$ cat src/rtl/tx_sequencer_pkg.sv
// Shared constants for the transmit sequencer and the sampler: one-hot state
// bit indices, minimum strobe period and the per-pair underrun threshold.
package tx_sequencer_pkg;

    localparam int S_IDLE   = 0;
    localparam int S_PRIME  = 1;
    localparam int S_RUN    = 2;
    localparam int S_SETTLE = 3;
    localparam int S_DONE   = 4;

    localparam logic [4:0] ST_IDLE   = 5'(1 << S_IDLE);
    localparam logic [4:0] ST_PRIME  = 5'(1 << S_PRIME);
    localparam logic [4:0] ST_RUN    = 5'(1 << S_RUN);
    localparam logic [4:0] ST_SETTLE = 5'(1 << S_SETTLE);
    localparam logic [4:0] ST_DONE   = 5'(1 << S_DONE);

    localparam int TX_MIN_DIV     = 4;
    // One I/Q pair is two bytes; fewer than that in the FIFO starves a strobe.
    localparam int UNDERRUN_LEVEL = 2;

    function automatic logic [15:0] clamp_div(input logic [15:0] d, input logic [15:0] m);
        return (d < m) ? m : d;
    endfunction

endpackage

$ cat src/rtl/tx_rate_div.sv
// Restartable strobe divider: tick in the first enabled cycle after restart,
// then once every period_m1+1 enabled cycles.
module tx_rate_div #(
    parameter int W = 16
) (
    input  logic         clk,
    input  logic         rst,
    input  logic         restart,
    input  logic         en,
    input  logic [W-1:0] period_m1,
    output logic         tick
);

    logic [W-1:0] cnt;

    assign tick = en && (cnt == '0);

    always_ff @(posedge clk or posedge rst) begin
        if (rst) begin
            cnt <= '0;
        end else if (restart) begin
            cnt <= '0;
        end else if (en) begin
            if (cnt == '0) cnt <= period_m1;
            else           cnt <= cnt - 1'b1;
        end
    end

endmodule

$ cat src/rtl/tx_sequencer.sv
// Burst controller for the transmit sample path: prime wait, rate-divided
// sample strobes, underrun counting and completion pulse.
// Build option: define TX_SEQ_UNDERRUN_ABORT_EN to end a burst on the first
// starved strobe instead of only counting it.
module tx_sequencer
    import tx_sequencer_pkg::*;
#(
    parameter int FIFO_AW       = 9,
    parameter int PRIME_LEVEL   = 64,
    parameter int MIN_DIV       = TX_MIN_DIV,
    parameter int SETTLE_CYCLES = 4
) (
    input  logic             clk,
    input  logic             rst,
    input  logic             start,
    input  logic             abort,
    input  logic [15:0]      burst_len,
    input  logic [15:0]      rate_div,
    input  logic [FIFO_AW:0] fifo_level,
    output logic             sample_stb,
    output logic             tx_active,
    output logic             done,
    output logic [7:0]       underrun_cnt,
    output logic [15:0]      pairs_sent
);

    localparam logic [FIFO_AW:0] PRIME_THR   = (FIFO_AW+1)'(PRIME_LEVEL);
    localparam logic [FIFO_AW:0] STARVE_THR  = (FIFO_AW+1)'(UNDERRUN_LEVEL);
    localparam logic [7:0]       SETTLE_LAST = 8'(SETTLE_CYCLES - 1);

    logic [4:0]  state;
    logic [15:0] len_q;
    logic [15:0] div_q;
    logic [7:0]  settle_cnt;
    logic        tick;
    logic        starved;
    logic        last_pair;

    assign starved   = fifo_level < STARVE_THR;
    assign last_pair = (pairs_sent + 16'd1) == len_q;

    // Held at zero through PRIME so the first RUN cycle ticks immediately.
    tx_rate_div #(.W(16)) u_div (
        .clk       (clk),
        .rst       (rst),
        .restart   (state == ST_PRIME),
        .en        ((state == ST_RUN) && !abort),
        .period_m1 (div_q - 16'd1),
        .tick      (tick)
    );

    always_ff @(posedge clk or posedge rst) begin
        if (rst) begin
            state        <= ST_IDLE;
            len_q        <= '0;
            div_q        <= 16'(MIN_DIV);
            settle_cnt   <= '0;
            sample_stb   <= 1'b0;
            tx_active    <= 1'b0;
            done         <= 1'b0;
            underrun_cnt <= '0;
            pairs_sent   <= '0;
        end else begin
            sample_stb <= 1'b0;
            done       <= 1'b0;
            case (state)
                ST_IDLE: begin
                    if (start) begin
                        len_q        <= burst_len;
                        div_q        <= clamp_div(rate_div, 16'(MIN_DIV));
                        pairs_sent   <= '0;
                        underrun_cnt <= '0;
                        if (burst_len == '0) begin
                            state <= ST_DONE;
                            done  <= 1'b1;
                        end else begin
                            state     <= ST_PRIME;
                            tx_active <= 1'b1;
                        end
                    end
                end
                ST_PRIME: begin
                    if (abort) begin
                        state      <= ST_SETTLE;
                        settle_cnt <= '0;
                    end else if (fifo_level >= PRIME_THR) begin
                        state <= ST_RUN;
                    end
                end
                ST_RUN: begin
                    if (abort) begin
                        state      <= ST_SETTLE;
                        settle_cnt <= '0;
                    end else if (tick) begin
                        sample_stb <= 1'b1;
                        pairs_sent <= pairs_sent + 16'd1;
                        if (starved && underrun_cnt != 8'hff)
                            underrun_cnt <= underrun_cnt + 8'd1;
`ifdef TX_SEQ_UNDERRUN_ABORT_EN
                        if (last_pair || starved) begin
`else
                        if (last_pair) begin
`endif
                            state      <= ST_SETTLE;
                            settle_cnt <= '0;
                        end
                    end
                end
                ST_SETTLE: begin
                    if (settle_cnt == SETTLE_LAST) begin
                        state     <= ST_DONE;
                        tx_active <= 1'b0;
                        done      <= 1'b1;
                    end else begin
                        settle_cnt <= settle_cnt + 8'd1;
                    end
                end
                ST_DONE: begin
                    state <= ST_IDLE;
                end
                default: begin
                    state        <= ST_IDLE;
                    tx_active    <= 1'b0;
                    settle_cnt   <= '0;
                    underrun_cnt <= '0;
                    pairs_sent   <= '0;
                end
            endcase
        end
    end

endmodule

$ cat config.mk
export PLATFORM = ihp-sg13g2
export DESIGN_NAME = tx_sequencer
export DESIGN_NICKNAME = d
export VERILOG_FILES = /design/src/rtl/tx_sequencer_pkg.sv /design/src/rtl/tx_rate_div.sv /design/src/rtl/tx_sequencer.sv
export SDC_FILE = /design/constraint.sdc
export NUM_CORES = 1
export LEC_CHECK = 0
export CELL_PAD_IN_SITES_DETAIL_PLACEMENT = 0
export CELL_PAD_IN_SITES_GLOBAL_PLACEMENT = 2
export CORE_ASPECT_RATIO = 1.75
export CORE_UTILIZATION = 43
export CTS_BUF_LIST = sg13g2_buf_4
export CTS_CLUSTER_DIAMETER = 40
export DETAILED_ROUTE_END_ITERATION = 8
export DONT_BUFFER_PORTS = 1
export GPL_TIMING_DRIVEN = 0
export PLACE_DENSITY = 0.9
export SKIP_CTS_REPAIR_TIMING = 1
export SLEW_MARGIN = 20
export SYNTH_ARGS = -nofsm -noshare
export SYNTH_HDL_FRONTEND = slang
export SYNTH_SLANG_ARGS = --single-unit
$ cat constraint.sdc
create_clock -name clk -period 2.3 [get_ports clk]
set_clock_uncertainty 0.05 [all_clocks]
set_input_delay 0.345 -clock clk [delete_from_list [all_inputs] [get_ports clk]]
set_output_delay 0.345 -clock clk [all_outputs]
set_load 0.1 [all_outputs]
# Word level (Yosys, flattened, before mapping)
# Index checks and enable logic that the tools add are counted.
dict set report op_classes {
  addsub 5
  mul 0
  div 0
  n_lt_le_gt_ge 3
  eq_ne 19
  shifts 0
  n_mux 39
  bitwise 3
  reduce_logical 16
}
# cell n
set op_table {}
lappend op_table {{2-to-1 mux 16 bit} 7}
lappend op_table {{2-to-1 mux 8 bit} 9}
lappend op_table {{case mux 16 bit (3 select lines)} 1}
lappend op_table {{2-to-1 mux 5 bit} 8}
lappend op_table {{zero test 16 bit} 2}
lappend op_table {{case mux 8 bit (4 select lines)} 1}
lappend op_table {{subtractor 16 x 1 -> 16 bit, second input constant} 2}
lappend op_table {{case mux 8 bit (3 select lines)} 1}
lappend op_table {{case mux 5 bit (4 select lines)} 1}
lappend op_table {{adder 16 x 1 -> 16 bit, second input constant} 1}
lappend op_table {{adder 8 x 1 -> 8 bit, second input constant} 2}
lappend op_table {{equality test 16 bit} 1}
lappend op_table {{less-than comparator 16 x 3 -> 1 bit, second input constant} 1}
lappend op_table {{AND reduction 5 bit} 3}
lappend op_table {{!= test 2 bit, second input constant} 7}
lappend op_table {{greater-or-equal comparator 10 x 7 -> 1 bit, second input constant} 1}
lappend op_table {{less-than comparator 10 x 2 -> 1 bit, second input constant} 1}
lappend op_table {{2-to-1 mux 1 bit} 9}
lappend op_table {{!= test 3 bit, second input constant} 3}
lappend op_table {{equality test 8 x 2 -> 1 bit, second input constant} 1}
lappend op_table {{!= test 8 bit, second input constant} 1}
lappend op_table {{AND reduction 4 bit} 2}
lappend op_table {{OR reduction 3 bit} 2}
lappend op_table {{equality test 5 x 1 -> 1 bit, second input constant} 1}
lappend op_table {{other kinds (13)} 17}
dict set report totals {
  reg_bits 88
  latch_bits 0
  ram_bits 0
  mem_bits_ro 0
  inputBits 46
  wordCells 95
  n_memories 0
}

# Longest topological paths before layout
# Gate-level depths: netlist of run 1.
dict set report depth {
  ltp_word 6
  ltp_mapped 11
  ltp_nobuf 7
}

# Cells and area by module
# From an unflattened synthesis of run 1, not the netlist that was laid out.
dict set report hier_totals {
  hier_cells 581
  hier_area_um2 9476.5
}
# module instances cells_per_inst area_each_um2 seq_area_each_um2
set modules_own_cells {}
lappend modules_own_cells {tx_sequencer 1 468 7721.9 3527.2}
lappend modules_own_cells {tx_rate_div 1 113 1754.5 783.8}

# Least setup slack after synthesis of run 1
# OpenSTA, ideal clock, no wires.
dict set report synth_path {
  kind {reg2reg}
  start {register pairs_sent[2]}
  end {register settle_cnt[2]}
  setup_time_ps 119
  arrival_ps 1915
  required_ps 2131
  path_slack_ps 216
  path_stages_with_launch 10
  period_less_slack_ps 2084
  path_cell_list {dfrbpq_1 buf_4 nand4_1 nor4_1 mux2_1 nor3_1 and4_1 buf_2 o21ai_1 a21o_1}
}
dict set report synth_via {
  elab_chain_len 4
}
# item line
set synth_lines {}
lappend synth_lines {{start: declaration} tx_sequencer.sv:24} ;# output logic [15:0] pairs_sent
lappend synth_lines {{start signal: assignment} tx_sequencer.sv:96} ;# pairs_sent <= pairs_sent + 16'd1;
lappend synth_lines {{adder 16 x 1 -> 16 bit} tx_sequencer.sv:40} ;# assign last_pair = (pairs_sent + 16'd1) == len_q;
lappend synth_lines {{equality test 16 bit} tx_sequencer.sv:40}
lappend synth_lines {{!= test 3 bit (no line)} --}
lappend synth_lines {{AND reduction 5 bit (no line)} --}
lappend synth_lines {{end signal: assignment} tx_sequencer.sv:115} ;# settle_cnt <= settle_cnt + 8'd1;
lappend synth_lines {{end: declaration} tx_sequencer.sv:34} ;# logic [7:0] settle_cnt;
# No other way between the ends.
# A chain may end at the register's enable or synchronous reset.

# Worst setup path in the final report of run 1
dict set report layout_path {
  start {register pairs_sent[0]}
  end {register settle_cnt[0]}
}
# The elaborated chain is that of the path after synthesis.

==> run metrics, run 1 <==
CTS max path bufs=2; Logic pwr share=42.7%; via count=5042; ANT cells=0; sw frac=32.1%; Net Count, Synth=680; Num CTS Buffers=17; post-synthesis sequential area ratio=43.3%; Max Slew Vio Count=0; Power Density=588 nW/µm²; Post-Syn Area=9960 µm²; CP Max Fanout=8; Sink Count=88; depth of the CTS H-tree=4; Layout Nets=747; Inst Count DP=677; HPWL after detailed placement=19300 µm; PortBufs=0; post-route ant nets=0; Post-Syn Area per Cell=15.7 µm²; max capacitance violation total=0; VDD IR-drop max=0.00901 V; Pre-antenna DRT Iters=5; WL Metal4=2330 µm; initial antenna violation count=0; Metal3 WL post-DR=8970 µm; final setup fails=0; Ys Warns=1; CP endpoint kind=flop; Worst-Margin Slew=0.545 ns; Die Y=236 µm; Hold Vio Cnt, Final=0; Core Region=22500 µm²; grt ovf=0; Root Buffer=buf_4; drc violations=0; vias in the first global route=4858; gpl congestion=0.569; outcome=finished with violations; Max Freq=0.455 GHz; sequential power share=46.9%; Metal2 Wirelength=12500 µm; I/O pin cnt=73; period utilization=95.6%; Startpoint Class=flop; Core Rows=52; area growth from synthesis to layout=7.04%; Die Area=35400 µm²; switching component of the power=2.01 mW; CTS tree=built; final core utilization=47.3%; failing checks=fanout limit; Leak=787 nW; # Taps=0; pin count of the biggest net entering global routing=17; Max transition margin=78.2%; share of cells above drive strength 1=9.90%; FF+latch count, synth=88; GRT Resource Usage Total=9.14%; average wire per standard cell=33.7 µm; Worst Path Arrival=2.33 ns; Final Power=6.27 mW; P_int=4.25 mW; max-fanout violation count=1; drt via density=7.13; Syn Inst Count=634; post-route insts no fill=707; Initial Util=44.2%; clock slew at reported path FFs=0.05 ns; first-pass GRT wire length=35700 µm; DR top layer=Metal5; Worst-Skew Late Latency=0.30 ns; First DRT Iteration DRCs=364; worst path required time=2.43 ns; Routed WL=23800 µm; width of the die=150 µm; critical path type=reg -> reg; HP Class=in -> reg; Clk pwr share=10.4%; fin crit period=2.20 ns; post-synth cell types=33
layout make-up:
cell class                 count  area, µm²
multi-input combinational    464       5000
buffer                        52        512
inverter                      30        165
clock inverter                 8       43.5
clock buffer                  17        247
timing repair buffer          48        367
fill                        1359      11900
sequential                    88       4330
cells in the mapped netlist:
| cell | n | area, µm² |
|---|---|---|
| nand2_2 | 1 | 10.9 |
| nor4_1 | 21 | 229 |
| o21ai_1 | 78 | 708 |
| a22oi_1 | 12 | 130 |
| nand3b_1 | 9 | 114 |
| a221oi_1 | 9 | 131 |
| nand3_1 | 25 | 227 |
| and4_1 | 6 | 87.1 |
| inv_1 | 29 | 158 |
| a21o_1 | 13 | 165 |
| or4_1 | 10 | 145 |
| and2_1 | 11 | 99.8 |
| buf_1 | 26 | 189 |
| nand2_1 | 39 | 283 |
| buf_2 | 15 | 136 |
| or2_1 | 10 | 90.7 |
| nor3_1 | 20 | 181 |
| a21oi_1 | 37 | 336 |
| xnor2_1 | 13 | 189 |
| nand2b_1 | 17 | 154 |
| nor2b_1 | 12 | 109 |
| or3_1 | 11 | 140 |
| and3_1 | 4 | 50.8 |
| nor3_2 | 1 | 16.3 |
| nand4_1 | 12 | 131 |
| buf_8 | 3 | 70.8 |
| dfrbpq_1 | 88 | 4310 |
| xor2_1 | 10 | 145 |
| inv_2 | 1 | 7.26 |
| nor4_2 | 4 | 87.1 |
| nor2_1 | 39 | 283 |
| mux2_1 | 40 | 726 |
| buf_4 | 8 | 116 |
state kept, by name, indices dropped and copies added, names as in the netlist:
| name | flops |
|---|---|
| state | 5 |
| done | 1 |
| underrun_cnt | 8 |
| sample_stb | 1 |
| len_q | 16 |
| u_div.cnt | 16 |
| pairs_sent | 16 |
| settle_cnt | 8 |
| div_q | 16 |
| tx_active | 1 |
critical path: stages (launching register included):
cell	delay [ns]
dfrbpq_2	0.34
buf_4	0.17
buf_2	0.11
nand4_1	0.14
buf_4	0.13
buf_4	0.09
buf_2	0.12
or4_1	0.20
a21o_1	0.12
a22oi_1	0.12
and4_1	0.17
buf_2	0.11
o21ai_1	0.09
mux2_1	0.13
cell families after synthesis:
kind of cell | Yosys count | share of synthesized area, %
muxes | 40 | 7.29
xor gates and xnor gates | 23 | 3.35
buffers and inverters | 82 | 6.80
and+or+nand+nor | 252 | 24.5
AOI/OAI and AO/OA | 149 | 14.8
DFF | 88 | 43.3
worst paths after layout:
check                                     startpoint                   endpoint  slack [ns]  cells past startpoint
max                        pairs_sent[0]$_DFFE_PP0P_  settle_cnt[0]$_DFFE_PP0P_        0.10                     13
min                                      rate_div[0]       div_q[0]$_DFFE_PP0P_        0.11                      2
max reg2reg                pairs_sent[0]$_DFFE_PP0P_  settle_cnt[0]$_DFFE_PP0P_        0.10                     13
min reg2reg                 u_div.cnt[2]$_DFFE_PP0P_   u_div.cnt[2]$_DFFE_PP0P_        0.24                      2
max in group asynchronous                        rst      len_q[11]$_DFFE_PP0P_        1.14                      5
min in group asynchronous                        rst  pairs_sent[8]$_DFFE_PP0P_        0.36                      2
cell usage in the layout, fill, tap and decap left out, types with 13 or more instances in the layout:
cell type  count
buf_4         26
a21o_1        13
nand2b_1      17
nor4_1        20
o21ai_1       78
nand2_1       39
nor3_1        19
nor2_1        38
inv_1         37
xnor2_1       13
nand3_1       25
dfrbpq_1      79
a21oi_1       36
buf_1         67
buf_2         21
mux2_1        40
per-stage QoR:
stage | hold slack [ns] | instance area, µm² | setup WS [ns] | TNS [ns]
final | 0.113 | 10700 | 0.102 | 0
after global placement | 0.222 | 9960 | -0.415 | -34.77
after detailed placement | 0.231 | 10300 | -0.351 | -3.25
after floorplan | 0.210 | 9960 | 0.176 | 0
after CTS | 0.100 | 10600 | -0.375 | -3.55
after global routing | 0.0740 | 10700 | -0.00787 | -0.0114
metal layers:
metal	vias to the layer above	track usage (%)
Metal1	2462	-
Metal2	2339	24.6
Metal3	237	11.8
Metal4	4	1.64
Metal5	-	0
power by group through the flow:
| stage | combinational [mW] | clock [mW] | sequential, mW |
|---|---|---|---|
| 2_1_floorplan | 2.11 | 0 | 2.89 |
| 3_3_place_gp | 2.52 | 0 | 2.97 |
| 3_5_place_dp | 2.63 | 0 | 2.97 |
| 4_1_cts | 2.65 | 0.665 | 2.94 |
| 5_1_grt | 2.92 | 0.719 | 2.98 |
| 6_report | 2.67 | 0.651 | 2.94 |
Note: power is estimated with default switching activity, not from simulation.
==> run 2, diff against run 1 <==
PLACE_DENSITY = default   (was 0.9)
PLACE_DENSITY_LB_ADDON = 0.12   (was default)
==> run 2 against run 1 <==
The flow still finishes with violations (fanout limit). Clock-buffer cell count did not move. Clock power barely moved. First-iteration DRC count fell by 4.7%. Non-clock buffer count rose by 2. Sequential share of layout area fell by 0.12 points. Sequential cell count did not move. Global-route usage rose by 0.28 points. Register-to-register slack got worse by 0.03 ns. Worst hold slack improved by 0.0019 ns. Utilization rose by 0.19 points. Fmax fell by 1.3%. Combinational power barely moved. Critical endpoint unchanged. Largest power group unchanged.
==> run metrics, run 2 (synthesized netlist as in run 1, its figures left out) <==
share of cells above drive strength 1=10.4%; CP endpoint kind=flop; period utilization=96.8%; pin count of the biggest net entering global routing=17; post-route ant nets=0; CTS tree=built; Hold Vio Cnt, Final=0; via count=5082; ANT cells=0; First DRT Iteration DRCs=347; drc violations=0; Layout Nets=749; Initial Util=44.2%; Core Region=22500 µm²; depth of the CTS H-tree=4; I/O pin cnt=73; clock slew at reported path FFs=0.05 ns; final setup fails=0; Sink Count=88; area of the multi-input gates=5000 µm²; FILL cells=1379; Routed WL=24300 µm; Worst R2R Setup Slack=0.07 ns; initial antenna violation count=0; HP Class=in -> reg; CTS max path bufs=2; Root Buffer=buf_4; Max Freq=0.449 GHz; vias in the first global route=4780; drt via density=7.17; critical path type=reg -> reg; Die Area=35400 µm²; Worst-Margin Slew=0.562 ns; setup slack at placement=-0.531 ns; most frequent cells in the layout=o21ai_1 (78), dfrbpq_1 (77), buf_1 (69), mux2_1 (40); area growth from synthesis to layout=7.45%; worst setup margin=0.0731 ns; TNS Setup=0 ns; gpl congestion=0.516; grt ovf=0; PortBufs=0; final hold slack=0.115 ns; first-pass GRT wire length=36300 µm; # Taps=0; width of the die=150 µm; failing checks=fanout limit; Critical Path End=settle_cnt[0]$_DFFE_PP0P_; commonest non-fill, non-tap cell in the layout=o21ai_1; fin crit period=2.23 ns; CP Max Fanout=8; Critical R2R Launch=pairs_sent[0]$_DFFE_PP0P_; VDD IR-drop max=0.0104 V; outcome=finished with violations; HPWL after detailed placement=19700 µm; Crit Reg-Reg Endpoint=settle_cnt[0]$_DFFE_PP0P_; Startpoint Class=flop; worst path required time=2.43 ns; max capacitance violation total=0; Core Rows=52; GRT Resource Usage Total=9.42%; Num CTS Buffers=17; Final Power=6.27 mW; Leak=780 nW; Max Slew Vio Count=0; worst setup path start=pairs_sent[0]$_DFFE_PP0P_; average wire per standard cell=34.3 µm; Pre-antenna DRT Iters=5; Max transition margin=77.6%; Worst Path Arrival=2.36 ns; Worst Hold Path Cells=2; FF+latch area=4330 µm²; max-fanout violation count=1; Worst-Skew Late Latency=0.30 ns; final core utilization=47.4%; Power Density=586 nW/µm²; r2r worst-path depth=13; Die Y=236 µm
## run 2: cell count changes in the layout (fill, tap and decap cells not counted), sizes merged
cell	previous run	this run
buf	117	119
## run 2: through the flow
stage	area, µm²	cells
detailed placement	10300	677
global placement	9960	634
finish	10700	709
global route	10700	709
CTS	10600	702
floorplan	9960	634
## run 2: routing by layer
layer | GRT usage, % | wire [µm] | up-vias
Metal2 | 25.7 | 13100 | 2371
Metal1 | - | - | 2479
Metal5 | 0 | 18 | -
Metal3 | 12.4 | 9200 | 228
Metal4 | 1.07 | 2040 | 4
## run 2: worst min path at each step
stage                                        start                        to  slack [ns]
after global placement    u_div.cnt[2]$_DFFE_PP0P_  u_div.cnt[2]$_DFFE_PP0P_        0.23
after global routing                  rate_div[10]     div_q[10]$_DFFE_PP0P_        0.08
after floorplan           u_div.cnt[2]$_DFFE_PP0P_  u_div.cnt[2]$_DFFE_PP0P_        0.21
final                                  rate_div[1]      div_q[1]$_DFFE_PP0P_        0.12
after detailed placement  u_div.cnt[2]$_DFFE_PP0P_  u_div.cnt[2]$_DFFE_PP0P_        0.23
after CTS                              rate_div[1]      div_q[1]$_DFFE_PP0P_        0.09
## run 2: area by class of cell
type | count | area share [%]
Buffer | 52 | 4.95
Clock buffer | 17 | 2.31
Clock inverter | 8 | 0.407
Inverter | 30 | 1.54
Multi-Input combinational cell | 464 | 46.7
Sequential cell | 88 | 40.5
Timing Repair Buffer | 50 | 3.56
## run 2: worst max-delay path: stages, from the launching register on
cell and delay, ns:
dfrbpq_2 0.35, buf_8 0.14, buf_2 0.11, nand4_1 0.13, buf_4 0.12, buf_1 0.07
nor4_2 0.20, nand3_1 0.12, a221oi_1 0.16, buf_2 0.12, and4_1 0.16, buf_2 0.12
o21ai_1 0.12, mux2_1 0.14
## run 2: power by group
part           switching [mW]  total, mW  internal, mW
combinational            1.36       2.68          1.31
clock                   0.368      0.649         0.281
sequential              0.285       2.94          2.66
total                    2.02       6.27          4.25
==> run 3, diff against run 2 <==
GPL_TIMING_DRIVEN = default   (was 0)
==> run 3 against run 2 <==
The run still ends with fanout limit unresolved. Sequential cell count stayed put. Critical endpoint is now settle_cnt[6]$_DFFE_PP0P_. Clock-buffer cell count stayed put. Critical path type unchanged. Non-clock buffer count is 20 lower. Worst hold slack worse by 0.0013 ns. Highest routed layer is now Metal4.
==> run metrics, run 3 (synthesized netlist as in run 1, its figures left out) <==
Worst Hold Path Cells=2; first-pass GRT wire length=33700 µm; post-route ant nets=0; initial antenna violation count=0; share of cells above drive strength 1=3.77%; final hold slack=0.114 ns; Pre-antenna DRT Iters=5; First DRT Iteration DRCs=362; pin count of the biggest net entering global routing=17; Routed WL=22100 µm; CTS max path bufs=2; switching component of the power=1.90 mW; Power Density=573 nW/µm²; RSZ-0062 raised after global routing=no; fin crit period=2.06 ns; hold path start=rate_div[0]; Worst-Margin Slew=0.529 ns; drt via density=6.93; worst path required time=2.42 ns; Critical Path, Cell by Cell=nand4_1 -> buf_1 -> buf_1 -> nor4_1 -> a221oi_1 -> nor3_1 -> nand4_1 -> a21oi_1 -> a21oi_1; drc violations=0; sw frac=32.1%; max capacitance violation total=0; Hold Path End=div_q[0]$_DFFE_PP0P_; Worst Path Arrival=2.18 ns; depth of the CTS H-tree=4; I/O pin cnt=73; TNS Setup=0 ns; Sink Count=88; max-fanout violation count=1; final setup fails=0; worst setup path start=pairs_sent[1]$_DFFE_PP0P_; Max Slew Vio Count=0; failing checks=fanout limit; Crit-path slowest cell=nand4_1; Initial Util=44.2%; FILL cells=1391; commonest non-fill, non-tap cell in the layout=dfrbpq_1; area growth from synthesis to layout=3.88%; Layout Nets=729; VDD IR-drop max=0.00809 V; HP Class=in -> reg; Leak=797 nW; width of the die=150 µm; average wire per standard cell=32.1 µm; via count=4774; Die Area=35400 µm²; Crit Reg-Reg Endpoint=settle_cnt[6]$_DFFE_PP0P_; Clk pwr share=11.0%; Buf/Inv on CP=2; Core Region=22500 µm²; family with the most delay on the worst path=simple AND/OR/NAND/NOR gates; Hold Vio Cnt, Final=0; sequential power share=50.2%; outcome=finished with violations; PortBufs=0; # Taps=0; r2r worst-path depth=9; CP endpoint kind=flop; Die Y=236 µm; Num CTS Buffers=17; Startpoint Class=flop; P_int=4.02 mW; ANT cells=0; max incr delay on CP=0.33 ns; Worst R2R Setup Slack=0.24 ns; grt ovf=0; critical path type=reg -> reg; CTS tree=built; clock slew at reported path FFs=0.05 ns; GRT Resource Usage Total=8.59%; vias in the first global route=4648; Critical R2R Launch=pairs_sent[1]$_DFFE_PP0P_; Core Rows=52; Max Freq=0.485 GHz; Root Buffer=buf_4; most frequent cells in the layout=dfrbpq_1 (88), buf_1 (81), o21ai_1 (78), mux2_1 (40); period utilization=89.6%; Worst-Skew Late Latency=0.30 ns; Max transition margin=78.9%; CP Max Fanout=6; HPWL after detailed placement=17900 µm; Logic pwr share=38.8%; gpl congestion=0.515
-- run 3: cell count changes in the layout (fill, tap and decap cells not counted), moves of 5 or more --
cell,change
dfrbpq_2,-11
buf_8,-5
dfrbpq_1,+11
buf_2,-20
buf_4,-7
buf_1,+12
-- run 3: worst max-delay path by stage --
stage | to | slack [ns] | cells past startpoint
global placement | settle_cnt[7]$_DFFE_PP0P_ | 0.24 | 7
finish | settle_cnt[6]$_DFFE_PP0P_ | 0.24 | 9
floorplan | div_q[0]$_DFFE_PP0P_ | 0.18 | 1
CTS | settle_cnt[7]$_DFFE_PP0P_ | 0.20 | 7
global route | settle_cnt[7]$_DFFE_PP0P_ | 0.01 | 9
detailed placement | settle_cnt[7]$_DFFE_PP0P_ | 0.21 | 7
-- run 3: per-layer routing --
metal,GRT usage (%),vias up,wire [µm]
Metal1,-,2432,-
Metal2,24.0,2187,12500
Metal3,11.4,155,8590
Metal4,0.177,0,1060
Metal5,0,-,0
-- run 3: layout make-up --
type	count	area [µm²]	area share [%]
Sequential cell	88	4310	41.7
Multi-Input combinational cell	464	4980	48.1
Timing Repair Buffer	82	597	5.77
Clock buffer	17	247	2.39
Inverter	30	165	1.60
Clock inverter	8	43.5	0.421
-- run 3: per-stage QoR --
stage	power [mW]	instances	area (µm²)	worst slack, ns	util, %
3_5_place_dp	5.29	664	10000	0.213	44.5
2_1_floorplan	5.00	634	9960	0.176	-
6_report	5.92	689	10300	0.239	45.9
3_3_place_gp	5.27	664	10000	0.245	44.5
5_1_grt	6.28	689	10300	0.0121	45.9
4_1_cts	5.95	689	10300	0.197	45.8
-- run 3: power by group through the flow --
stage                     registers, mW  logic (mW)  clock network [mW]
after CTS                          2.98        2.30               0.672
after global placement             3.00        2.26                   0
final                              2.97        2.30               0.654
after detailed placement           3.00        2.28                   0
after floorplan                    2.89        2.11                   0
after global routing               3.02        2.54               0.724
-- run 3: worst register-to-register path: stages, from the launching register on --
cell and delay, ns:
dfrbpq_1 0.24, nand4_1 0.33, buf_1 0.20, buf_1 0.15, nor4_1 0.18, a221oi_1 0.08
nor3_1 0.16, nand4_1 0.21, a21oi_1 0.24, a21oi_1 0.10
